==> src/rtl/exception_tracker_if.sv <==
// exception_tracker_if: pipeline entry, control and sticky-record signals.
// master drives valid_in/exc_in/pc_in/stall/flush/exc_ack; slave drives the rest.
interface exception_tracker_if #(
  parameter int CODE_W = 2,
  parameter int PC_W   = 16,
  parameter int CNT_W  = 8
);
  logic              valid_in;
  logic [CODE_W-1:0] exc_in;
  logic [PC_W-1:0]   pc_in;
  logic              stall;
  logic              flush;
  logic              exc_ack;
  logic              valid_out;
  logic [CODE_W-1:0] exc_out;
  logic [PC_W-1:0]   pc_out;
  logic              exc_pending;
  logic [CODE_W-1:0] exc_code_latched;
  logic [PC_W-1:0]   exc_pc_latched;
  logic [CNT_W-1:0]  exc_count;

  modport master (
    output valid_in, exc_in, pc_in,
    output stall, flush, exc_ack,
    input  valid_out, exc_out, pc_out,
    input  exc_pending, exc_code_latched,
    input  exc_pc_latched, exc_count
  );

  modport slave (
    input  valid_in, exc_in, pc_in,
    input  stall, flush, exc_ack,
    output valid_out, exc_out, pc_out,
    output exc_pending, exc_code_latched,
    output exc_pc_latched, exc_count
  );
endinterface

==> src/rtl/exception_tracker.sv <==
// exception_tracker: DEPTH-stage exception/PC pipeline with sticky
// first-exception record and saturating retired-exception counter.
// Ports: clk, reset (sync, active-high), bus (exception_tracker_if.slave).
// Option: EXC_AUTO_FLUSH_EN - an exception retire also flushes all stages.
module exception_tracker #(
  parameter int CODE_W = 2,
  parameter int DEPTH  = 2,
  parameter int PC_W   = 16,
  parameter int CNT_W  = 8
) (
  input logic clk,
  input logic reset,
  exception_tracker_if.slave bus
);
  localparam int L = DEPTH - 1;

  logic [DEPTH-1:0]  v_q, v_d;
  logic [CODE_W-1:0] code_q [DEPTH];
  logic [CODE_W-1:0] code_d [DEPTH];
  logic [PC_W-1:0]   pc_q [DEPTH];
  logic [PC_W-1:0]   pc_d [DEPTH];
  logic              pend_q, pend_d;
  logic [CODE_W-1:0] lcode_q, lcode_d;
  logic [PC_W-1:0]   lpc_q, lpc_d;
  logic [CNT_W-1:0]  cnt_q, cnt_d;
  logic              retire;
  logic              exc_ret;
  logic              kill;

  always_comb begin
    retire  = v_q[L] & ~bus.stall;
    exc_ret = retire & (code_q[L] != '0);
`ifdef EXC_AUTO_FLUSH_EN
    kill    = bus.flush | exc_ret;
`else
    kill    = bus.flush;
`endif
    v_d    = v_q;
    code_d = code_q;
    pc_d   = pc_q;
    // Flush wins over stall; the last-stage retire above is
    // evaluated on pre-edge state so a flush never hides it.
    if (kill) begin
      v_d = '0;
      for (int i = 0; i < DEPTH; i++)
        code_d[i] = '0;
    end else if (!bus.stall) begin
      v_d[0]    = bus.valid_in;
      code_d[0] = bus.exc_in & {CODE_W{bus.valid_in}};
      pc_d[0]   = bus.pc_in;
      for (int i = 1; i < DEPTH; i++) begin
        v_d[i]    = v_q[i-1];
        code_d[i] = code_q[i-1];
        pc_d[i]   = pc_q[i-1];
      end
    end
  end

  always_comb begin
    pend_d  = pend_q;
    lcode_d = lcode_q;
    lpc_d   = lpc_q;
    // An ack in the same cycle as a new exception frees the
    // record, so the new one is captured instead of dropped.
    if (exc_ret && (!pend_q || bus.exc_ack)) begin
      pend_d  = 1'b1;
      lcode_d = code_q[L];
      lpc_d   = pc_q[L];
    end else if (bus.exc_ack && !exc_ret) begin
      pend_d  = 1'b0;
    end
    cnt_d = cnt_q;
    if (exc_ret && (cnt_q != '1))
      cnt_d = cnt_q + CNT_W'(1);
  end

  always_ff @(posedge clk) begin
    if (reset) begin
      v_q <= '0;
      for (int i = 0; i < DEPTH; i++) begin
        code_q[i] <= '0;
        pc_q[i]   <= '0;
      end
      pend_q  <= 1'b0;
      lcode_q <= '0;
      lpc_q   <= '0;
      cnt_q   <= '0;
    end else begin
      v_q     <= v_d;
      code_q  <= code_d;
      pc_q    <= pc_d;
      pend_q  <= pend_d;
      lcode_q <= lcode_d;
      lpc_q   <= lpc_d;
      cnt_q   <= cnt_d;
    end
  end

  assign bus.valid_out        = v_q[L];
  assign bus.exc_out          = code_q[L] & {CODE_W{v_q[L]}};
  assign bus.pc_out           = pc_q[L];
  assign bus.exc_pending      = pend_q;
  assign bus.exc_code_latched = lcode_q;
  assign bus.exc_pc_latched   = lpc_q;
  assign bus.exc_count        = cnt_q;
endmodule
==> src/flat_wrapper.sv <==
// flat-port wrapper written by rule: the top's interface ports become plain ports
module exception_tracker_flat 
#(
  parameter int CODE_W = 2,
  parameter int DEPTH  = 2,
  parameter int PC_W   = 16,
  parameter int CNT_W  = 8
)
  (clk, reset, bus_valid_in, bus_exc_in, bus_pc_in, bus_stall, bus_flush, bus_exc_ack, bus_valid_out, bus_exc_out, bus_pc_out, bus_exc_pending, bus_exc_code_latched, bus_exc_pc_latched, bus_exc_count);
  exception_tracker_if #(.CODE_W(CODE_W), .PC_W(PC_W), .CNT_W(CNT_W)) bus_i ();
  input logic clk;
  input logic reset;
  input wire logic [$bits(bus_i.valid_in)-1:0] bus_valid_in;
  input wire logic [$bits(bus_i.exc_in)-1:0] bus_exc_in;
  input wire logic [$bits(bus_i.pc_in)-1:0] bus_pc_in;
  input wire logic [$bits(bus_i.stall)-1:0] bus_stall;
  input wire logic [$bits(bus_i.flush)-1:0] bus_flush;
  input wire logic [$bits(bus_i.exc_ack)-1:0] bus_exc_ack;
  output wire logic [$bits(bus_i.valid_out)-1:0] bus_valid_out;
  output wire logic [$bits(bus_i.exc_out)-1:0] bus_exc_out;
  output wire logic [$bits(bus_i.pc_out)-1:0] bus_pc_out;
  output wire logic [$bits(bus_i.exc_pending)-1:0] bus_exc_pending;
  output wire logic [$bits(bus_i.exc_code_latched)-1:0] bus_exc_code_latched;
  output wire logic [$bits(bus_i.exc_pc_latched)-1:0] bus_exc_pc_latched;
  output wire logic [$bits(bus_i.exc_count)-1:0] bus_exc_count;
  assign bus_i.valid_in = bus_valid_in;
  assign bus_i.exc_in = bus_exc_in;
  assign bus_i.pc_in = bus_pc_in;
  assign bus_i.stall = bus_stall;
  assign bus_i.flush = bus_flush;
  assign bus_i.exc_ack = bus_exc_ack;
  assign bus_valid_out = bus_i.valid_out;
  assign bus_exc_out = bus_i.exc_out;
  assign bus_pc_out = bus_i.pc_out;
  assign bus_exc_pending = bus_i.exc_pending;
  assign bus_exc_code_latched = bus_i.exc_code_latched;
  assign bus_exc_pc_latched = bus_i.exc_pc_latched;
  assign bus_exc_count = bus_i.exc_count;
  exception_tracker #(.CODE_W(CODE_W), .DEPTH(DEPTH), .PC_W(PC_W), .CNT_W(CNT_W)) u_core (.clk(clk), .reset(reset), .bus(bus_i));
endmodule
==> config.mk <==
export PLATFORM = asap7
export DESIGN_NAME = exception_tracker_flat
export DESIGN_NICKNAME = d
export VERILOG_FILES = /design/src/rtl/exception_tracker_if.sv /design/src/rtl/exception_tracker.sv /design/src/flat_wrapper.sv
export SDC_FILE = /design/constraint.sdc
export NUM_CORES = 1
export LEC_CHECK = 0
export BUFFER_PORTS_ARGS = -buffer_cell BUFx2_ASAP7_75t_R
export CORE_UTILIZATION = 59
export CORNER = TC
export CTS_CLUSTER_DIAMETER = 40
export CTS_CLUSTER_SIZE = 8
export DETAILED_ROUTE_END_ITERATION = 16
export PLACE_DENSITY = 0.95
export SKIP_LAST_GASP = 1
export SLEW_MARGIN = 0
export SYNTH_ARGS = -nofsm -noshare
export SYNTH_HDL_FRONTEND = slang
export SYNTH_SLANG_ARGS = --single-unit
==> constraint.sdc <==
# times in ps, capacitances in fF
create_clock -name clk -period 450 [get_ports clk]
set_clock_uncertainty 15 [all_clocks]
set_input_delay 90 -clock clk [delete_from_list [all_inputs] [get_ports clk]]
set_output_delay 90 -clock clk [all_outputs]
set_load 5 [all_outputs]
==> results.json, run 1 <==
{
  "syn_area_per_cell_um2": 0.1315,
  "synth_cells": 302,
  "antennaDiodeCount": 0,
  "drive_above_1_share_pct": 43.38,
  "syn-cell-area_um2": 39.72,
  "maxCapViolCount": 0,
  "finalMaxSlewViolations": 0,
  "cts_buffers": 9,
  "drt_pass1_iterations": 4,
  "yosys_warnings": 1,
  "hpwl_um": 506.8,
  "clock-root-buffer": "BUFx2",
  "grt_pass1_vias": 2556,
  "post_cts_resize_count": 0,
  "hold_buffers": 0,
  "leakage_nw": 41.77,
  "cts_setup_buffers": 0,
  "rsz0062_at_grt": "no",
  "grt_max_degree": 33,
  "slew_headroom_pct": 57.71,
  "status": "finished, final reports clean",
  "ys_types": 23,
  "fin_crit_sh_pct": 67.78,
  "die_w_um": 10.20,
  "finalCoreUtilization_pct": 69.03,
  "power.density_nw_per_um2": 6980,
  "avgViaCountPerCell": 6.523,
  "tns_ps": 0,
  "critPathRequiredTime_ps": 345,
  "clk_pin_slew_ps": 33,
  "ys_seq_elements": 65,
  "overflow": 0,
  "drc": 0,
  "fp-row-count": 30,
  "final_common_cell": "BUFx2",
  "routed_wl_um": 671,
  "vias": 2707,
  "area_growth_pct": 14.79,
  "ant_nets": 0,
  "cts.sinks": 65,
  "hold_viol_final": 0,
  "synthesis.nets": 326,
  "wl_per_cell_um": 1.617,
  "cp.arrival_ps": 200,
  "gp_congestion": 0.5659,
  "path_max_fanout": 6,
  "design_area_um2": 45.59,
  "min_period_ps": 305.0,
  "irDropWorstVdd_mv": 1.608,
  "hold_slack_ps": 32.29,
  "numPortBuffers": 69,
  "ctsHtreeMaxLevel": 3,
  "core_um2": 66.05,
  "tightest_slew_ps": 135.3,
  "synth-seq-area-share_pct": 47.72,
  "rrSetupSlack_ps": 160,
  "initial_core_util_pct": 60.13,
  "setup_viol": 0,
  "ys.flop_type": "DFFHQNx1",
  "grt_pass1_wl_mm": 1.090,
  "die_h_um": 10.20,
  "path_class": "reg -> out",
  "grtUsageTotal_pct": 8.332,
  "clk_latency_ps": 60,
  "clock_path_buffers": 2,
  "cp-start-kind": "flop",
  "cts_tree": "built",
  "nets": 374,
  "drt_iter0_drc": 76,
  "die-area_um2": 104.1,
  "async_flop_share_pct": 0,
  "pin_count": 70,
  "min-delay-path-class": "in -> reg",
  "crit_path_end_kind": "output pin",
  "most-common-layout-cells": "BUFx2 (80), DFFHQNx1 (65), OA211x2 (58)",
  "place_area_um2": 44.16,
  "fmax_ghz": 3.279
}
==> final timing paths <==
check,start,endpoint,cells past startpoint
setup / recovery,u_core.bus.exc_count[3],bus_exc_count[3],2
hold / removal,reset,u_core.bus.exc_count[7],2
setup reg to reg,u_core.code_q[0],u_core.bus.exc_pc_latched[1],4
hold reg to reg,u_core.bus.exc_count[7],u_core.bus.exc_count[7],1
==> kinds of logic (layout without fill, tap and decap cells) <==
group / after synthesis / after routing / share of synthesized area (%)
flip-flops: 65 / 65 / 47.72
AND/OR/NAND/NOR: 65 / 65 / 15.27
AO/OA/AOI/OAI: 87 / 87 / 24.96
buffers and inverters: 85 / 138 / 12.04
==> power breakdown <==
| part | switching (mW) | total (mW) | internal (mW) |
|---|---|---|---|
| Combinational | 0.0193 | 0.0342 | 0.0149 |
| Clock | 0.0566 | 0.103 | 0.0464 |
| Sequential | 0.00376 | 0.181 | 0.177 |
==> metal layers <==
layer  part of all wire, %  routed length [um]  up-vias  track usage [%]
M7                       0                   0        -                0
M6                       0                   0        0                0
M5                     6.0                  40        0            3.586
M4                      13                  85       50            3.566
M3                      47                 317      192            16.01
M2                      34                 228     1365            17.83
M1                       -                   -     1100                -
==> state kept, by name, indices dropped and copies added (netlist names) <==
name and flops:
u_core.code_q 4, u_core.bus.exc_count 8, u_core.pc_q 16, u_core.bus.exc_code_latched 2
u_core.v_q 2, u_core.bus.exc_pending 1, u_core.bus.exc_pc_latched 16, u_core.bus.pc_out 16
==> stage by stage <==
step | setup slack, ps | power, mW | instances
floorplan | 183.6 | 0.2169 | 302
global placement | 132.3 | 0.2220 | 399
detailed placement | 125.6 | 0.2226 | 399
CTS | 146.3 | 0.3191 | 415
global route | 136.4 | 0.3257 | 415
finish | 145.0 | 0.3182 | 415
==> cell type report <==
cell class	instances	area (um2)
fill	330	20.46
sequential	65	18.95
multi-input combinational	152	15.98
timing repair buffer	72	5.293
inverter	50	2.187
tap	60	1.750
clock buffer	15	1.356
clock inverter	1	0.07290
==> cells in the mapped netlist, types with 4 or more instances <==
cell	n	share of area, %
AO21x1	19	4.2
BUFx2	32	5.9
NAND2x1	37	8.1
DFFHQNx1	65	48
OA211x2	58	17
AND3x1	5	1.1
AOI211x1	4	1.8
NOR2x1	5	1.1
INVx1	50	5.5
==> critical path: stages (launching register included) <==
cell and delay, ps:
DFFHQNx1 74, INVx1 29, BUFx2 34
Power figures use the tool's default switching activity.
==> run 2: changes to the inputs <==
--- a/config.mk
+++ b/config.mk
@@ -6,12 +6,12 @@
 export NUM_CORES = 1
 export LEC_CHECK = 0
 export BUFFER_PORTS_ARGS = -buffer_cell BUFx2_ASAP7_75t_R
-export CORE_UTILIZATION = 59
+export CORE_UTILIZATION = 54
 export CORNER = TC
 export CTS_CLUSTER_DIAMETER = 40
 export CTS_CLUSTER_SIZE = 8
 export DETAILED_ROUTE_END_ITERATION = 16
-export PLACE_DENSITY = 0.95
+export PLACE_DENSITY = 0.9
 export SKIP_LAST_GASP = 1
 export SLEW_MARGIN = 0
 export SYNTH_ARGS = -nofsm -noshare
==> constraint.sdc (replaced) <==
# times in ps, capacitances in fF
create_clock -name clk -period 320 [get_ports clk]
set_clock_uncertainty 15 [all_clocks]
set_input_delay 64 -clock clk [delete_from_list [all_inputs] [get_ports clk]]
set_output_delay 64 -clock clk [all_outputs]
set_load 5 [all_outputs]
==> run 2 against run 1 <==
Against the previous run:
- global-route usage fell by 0.60 points
- clock-buffer cell count rose by 1
- routed wire length rose by 1.5%
- sequential power rose by 40%
- core utilization fell by 4.3 points
- clock power rose by 51%
- non-clock buffer count rose by 5
- register-to-register slack got worse by 120 ps
- critical path type is now reg -> reg
- largest cell class unchanged
- largest power group unchanged
==> results.json, run 2 (synthesis gave the netlist of run 1 again) <==
{
  "hold_viol_final": 0,
  "fmax_ghz": 3.589,
  "power.density_nw_per_um2": 9951,
  "most-common-layout-cells": "BUFx2 (78), DFFHQNx1 (65), OA211x2 (58)",
  "grtUsageTotal_pct": 7.735,
  "hpwl_um": 512.9,
  "pin_count": 70,
  "die_h_um": 10.58,
  "clock_path_buffers": 2,
  "max_stage_delay_ps": 75,
  "status": "finished, final reports clean",
  "overflow": 0,
  "reg2regPathDepth": 4,
  "clk_pin_slew_ps": 33,
  "crit_family": "compound AO/OA/AOI/OAI gates",
  "slowest_stage": "DFFHQNx1",
  "die_w_um": 10.58,
  "path_buf_inv": 1,
  "r2r_start": "u_core.v_q[1]",
  "clk_latency_ps": 61,
  "cp-start-kind": "flop",
  "nets": 379,
  "ctsHtreeMaxLevel": 3,
  "post_cts_resize_count": 0,
  "wl_per_cell_um": 1.614,
  "crit_path_cell_trace": "AOI211x1 > BUFx3 > AO21x1 > OA211x2",
  "power.total_mw": 0.4599,
  "rsz0062_at_grt": "no",
  "slew_headroom_pct": 62.13,
  "min_period_ps": 278.6,
  "area_growth_pct": 16.37,
  "drt_pass1_iterations": 4,
  "crit_path_end_kind": "flop",
  "irDropWorstVdd_mv": 2.428,
  "final_common_cell": "BUFx2",
  "leakage_nw": 42.69,
  "critPathRequiredTime_ps": 352,
  "tns_ps": 0,
  "avgViaCountPerCell": 6.391,
  "rrSetupSlack_ps": 41,
  "min_to": "u_core.bus.exc_count[7]",
  "fin_crit_sh_pct": 87.07,
  "cts_tree": "built",
  "min_path_cells": 2,
  "min-delay-path-class": "in -> reg",
  "fp-row-count": 31,
  "finalMaxSlewViolations": 0,
  "clock-root-buffer": "BUFx2",
  "cts.sinks": 65,
  "grt_max_degree": 55,
  "multi_input_area_um2": 15.98,
  "ant_nets": 0,
  "routed_wl_um": 681,
  "drive_above_1_share_pct": 44.17,
  "seqCellArea_um2": 18.95,
  "initial_core_util_pct": 55.61,
  "core_um2": 71.41,
  "reg2reg_to": "u_core.bus.exc_pc_latched[4]",
  "cp.arrival_ps": 311,
  "cts_setup_buffers": 0,
  "tightest_slew_ps": 121.2,
  "worstHoldStart": "reset",
  "grt_pass1_vias": 2535,
  "drc": 0,
  "numPortBuffers": 69,
  "n_fill_cell": 363,
  "die-area_um2": 111.9,
  "grt_pass1_wl_mm": 1.119,
  "vias": 2697,
  "gp_congestion": 0.5514,
  "maxCapViolCount": 0,
  "setup_viol": 0,
  "antennaDiodeCount": 0,
  "drt_iter0_drc": 92,
  "path_class": "reg -> reg",
  "path_max_fanout": 17,
  "hold_buffers": 0,
  "cts_buffers": 9
}
## run 2: per-layer routing
| layer | global-route usage, % | vias up | share of wire (%) | routed length [um] |
|---|---|---|---|---|
| M1 | - | 1110 | - | - |
| M2 | 17.65 | 1366 | 39 | 267 |
| M3 | 13.79 | 169 | 45 | 305 |
| M4 | 2.629 | 52 | 10 | 68 |
| M5 | 4.027 | 0 | 5.9 | 40 |
| M6 | 0 | 0 | 0 | 0 |
| M7 | 0 | - | 0 | 0 |
## run 2: area by class of cell
type | instances | share of cell area [%]
sequential | 65 | 41.01
clock buffer | 16 | 3.375
timing repair buffer | 77 | 12.40
tap | 62 | 3.912
inverter | 50 | 4.732
multi-input combinational | 152 | 34.57
## run 2: worst max path at each step
stage	slack [ps]	end	startpoint	cells past startpoint
detailed placement	43	u_core.pc_q[24]	bus_stall	6
finish	41	u_core.bus.exc_pc_latched[4]	u_core.v_q[1]	4
floorplan	61	u_core.bus.exc_code_latched[1]	u_core.code_q[0]	4
global placement	45	u_core.pc_q[22]	bus_stall	6
global route	32	u_core.bus.exc_pc_latched[4]	u_core.v_q[1]	4
CTS	43	bus_exc_count[3]	u_core.bus.exc_count[3]	2
## run 2: stage by stage
stage	instance area, um2	hold WS, ps	utilization [%]	setup WS [ps]	std cells
6_report	46.22	6.445	64.72	41.39	422
5_1_grt	46.22	4.701	64.72	31.50	422
4_1_cts	46.22	5.795	64.72	43.17	422
3_5_place_dp	44.66	46.83	62.54	42.90	406
3_3_place_gp	44.66	45.64	62.54	44.53	406
2_1_floorplan	39.72	43.88	-	60.94	302
## run 2: power breakdown
part           total, mW  switching [mW]  leakage, nW  internal (mW)
sequential         0.254         0.00513         14.4          0.249
combinational     0.0492          0.0275         26.5         0.0217
clock              0.156          0.0814         1.74         0.0748
total              0.460           0.114         42.7          0.346
==> run 3: changes to the inputs <==
--- a/config.mk
+++ b/config.mk
@@ -12,6 +12,7 @@
 export CTS_CLUSTER_SIZE = 8
 export DETAILED_ROUTE_END_ITERATION = 16
 export PLACE_DENSITY = 0.9
+export RECOVER_POWER = 100
 export SKIP_LAST_GASP = 1
 export SLEW_MARGIN = 0
 export SYNTH_ARGS = -nofsm -noshare
==> run 3 against run 2 <==
Against the previous run:
- first-iteration DRC count grew 18%
- sequential share of layout area grew 0.14 points
- critical path type unchanged
- clock power about the same
- non-clock buffer count stayed put
- highest routed layer unchanged
- register-to-register slack lost 15 ps
==> results.json, run 3 (synthesis gave the netlist of run 1 again) <==
{
  "status": "finished, final reports clean",
  "path_max_fanout": 18,
  "dr_wl_m3_um": 308,
  "cts.sinks": 65,
  "path_class": "reg -> reg",
  "rsz0062_at_grt": "no",
  "cp.arrival_ps": 325,
  "core_um2": 71.41,
  "overflow": 0,
  "m2_length_um": 274,
  "n_fill_cell": 369,
  "tns_ps": 0,
  "top_layer_used": "M5",
  "grt_max_degree": 55,
  "finalMaxSlewViolations": 0,
  "routed_wl_um": 683,
  "post_cts_resize_count": 0,
  "worstHoldStart": "reset",
  "most-common-layout-cells": "BUFx2 (85), DFFHQNx1 (65), OA211x2 (58)",
  "clock_path_buffers": 2,
  "critPathRequiredTime_ps": 352,
  "ant_nets": 0,
  "fin_crit_sh_pct": 91.65,
  "critPathLaunch": "u_core.v_q[1]",
  "min-delay-path-class": "in -> reg",
  "fmax_ghz": 3.410,
  "hold_buffers": 0,
  "clock-root-buffer": "BUFx2",
  "grtUsageTotal_pct": 7.735,
  "crit_path_end_kind": "flop",
  "die-area_um2": 111.9,
  "numPortBuffers": 69,
  "tightest_slew_ps": 140.8,
  "setup_viol": 0,
  "pin_count": 70,
  "cts_tree": "built",
  "leakage_nw": 42.27,
  "initial_core_util_pct": 55.61,
  "clk_pin_slew_ps": 33,
  "area_growth_pct": 15.97,
  "cts_buffers": 9,
  "power.density_nw_per_um2": 9979,
  "ctsHtreeMaxLevel": 3,
  "die_h_um": 10.58,
  "power.total_mw": 0.4596,
  "clk_latency_ps": 61,
  "cts_setup_buffers": 0,
  "vias": 2699,
  "avgViaCountPerCell": 6.396,
  "nets": 379,
  "drc": 0,
  "slew_headroom_pct": 56.01,
  "drive_above_1_share_pct": 43.89,
  "r2r_start": "u_core.v_q[1]",
  "gp_congestion": 0.5514,
  "maxCapViolCount": 0,
  "drt_iter0_drc": 109,
  "drt_pass1_iterations": 4,
  "die_w_um": 10.58,
  "grt_pass1_wl_mm": 1.119,
  "min_period_ps": 293.3,
  "cp-start-kind": "flop",
  "irDropWorstVdd_mv": 2.432,
  "grt_pass1_vias": 2535,
  "fp-row-count": 31,
  "final_common_cell": "BUFx2",
  "m4_length_um": 61,
  "antennaDiodeCount": 0,
  "hold_viol_final": 0,
  "hpwl_um": 512.9,
  "wl_per_cell_um": 1.618
}
==> run 3: report_power, final <==
group	switching [mW]	total, mW	internal (mW)	leakage [nW]
clock network	0.0814	0.156	0.0748	1.74
logic	0.0275	0.0489	0.0214	26.1
registers	0.00512	0.254	0.249	14.4
==> run 3: path summary, 6_finish.rpt <==
check / endpoint / slack [ps] / depth (start not counted)
worst max register to register: u_core.bus.exc_pc_latched[4] / 27 / 3
worst min register to register: u_core.bus.exc_count[7] / 47 / 1
worst min-delay path: u_core.bus.exc_count[7] / 8 / 2
worst max-delay path: u_core.bus.exc_pc_latched[4] / 27 / 3
==> run 3: final cells by class <==
cell class | count | area [um2] | share of cell area (%)
Clock buffer | 16 | 1.560 | 3.387
Sequential cell | 65 | 18.95 | 41.15
Tap cell | 62 | 1.808 | 3.925
Inverter | 50 | 2.187 | 4.748
Timing Repair Buffer | 77 | 5.628 | 12.22
Multi-Input combinational cell | 152 | 15.92 | 34.57
==> run 3: per-stage QoR <==
step | instances | utilization [%] | hold slack [ps] | setup WS (ps) | cell area (um2)
2_1_floorplan | 302 | - | 43.88 | 60.94 | 39.72
3_3_place_gp | 406 | 62.54 | 45.64 | 44.53 | 44.66
3_5_place_dp | 406 | 62.54 | 46.83 | 42.90 | 44.66
4_1_cts | 422 | 64.72 | 5.795 | 43.17 | 46.22
5_1_grt | 422 | 64.50 | 4.701 | 16.32 | 46.06
6_report | 422 | 64.50 | 7.986 | 26.72 | 46.06
==> run 3: critical path, cell delays in order, from the launching register on <==
cell and delay (ps):
DFFHQNx1 76, AOI211x1 47, NAND2x1 92, OA211x2 47
==> run 3: routing by layer <==
metal / track usage (%) / up-vias
M7: 0 / -
M1: - / 1110
M3: 13.79 / 153
M4: 2.629 / 53
M5: 4.027 / 0
M2: 17.65 / 1383
M6: 0 / 0
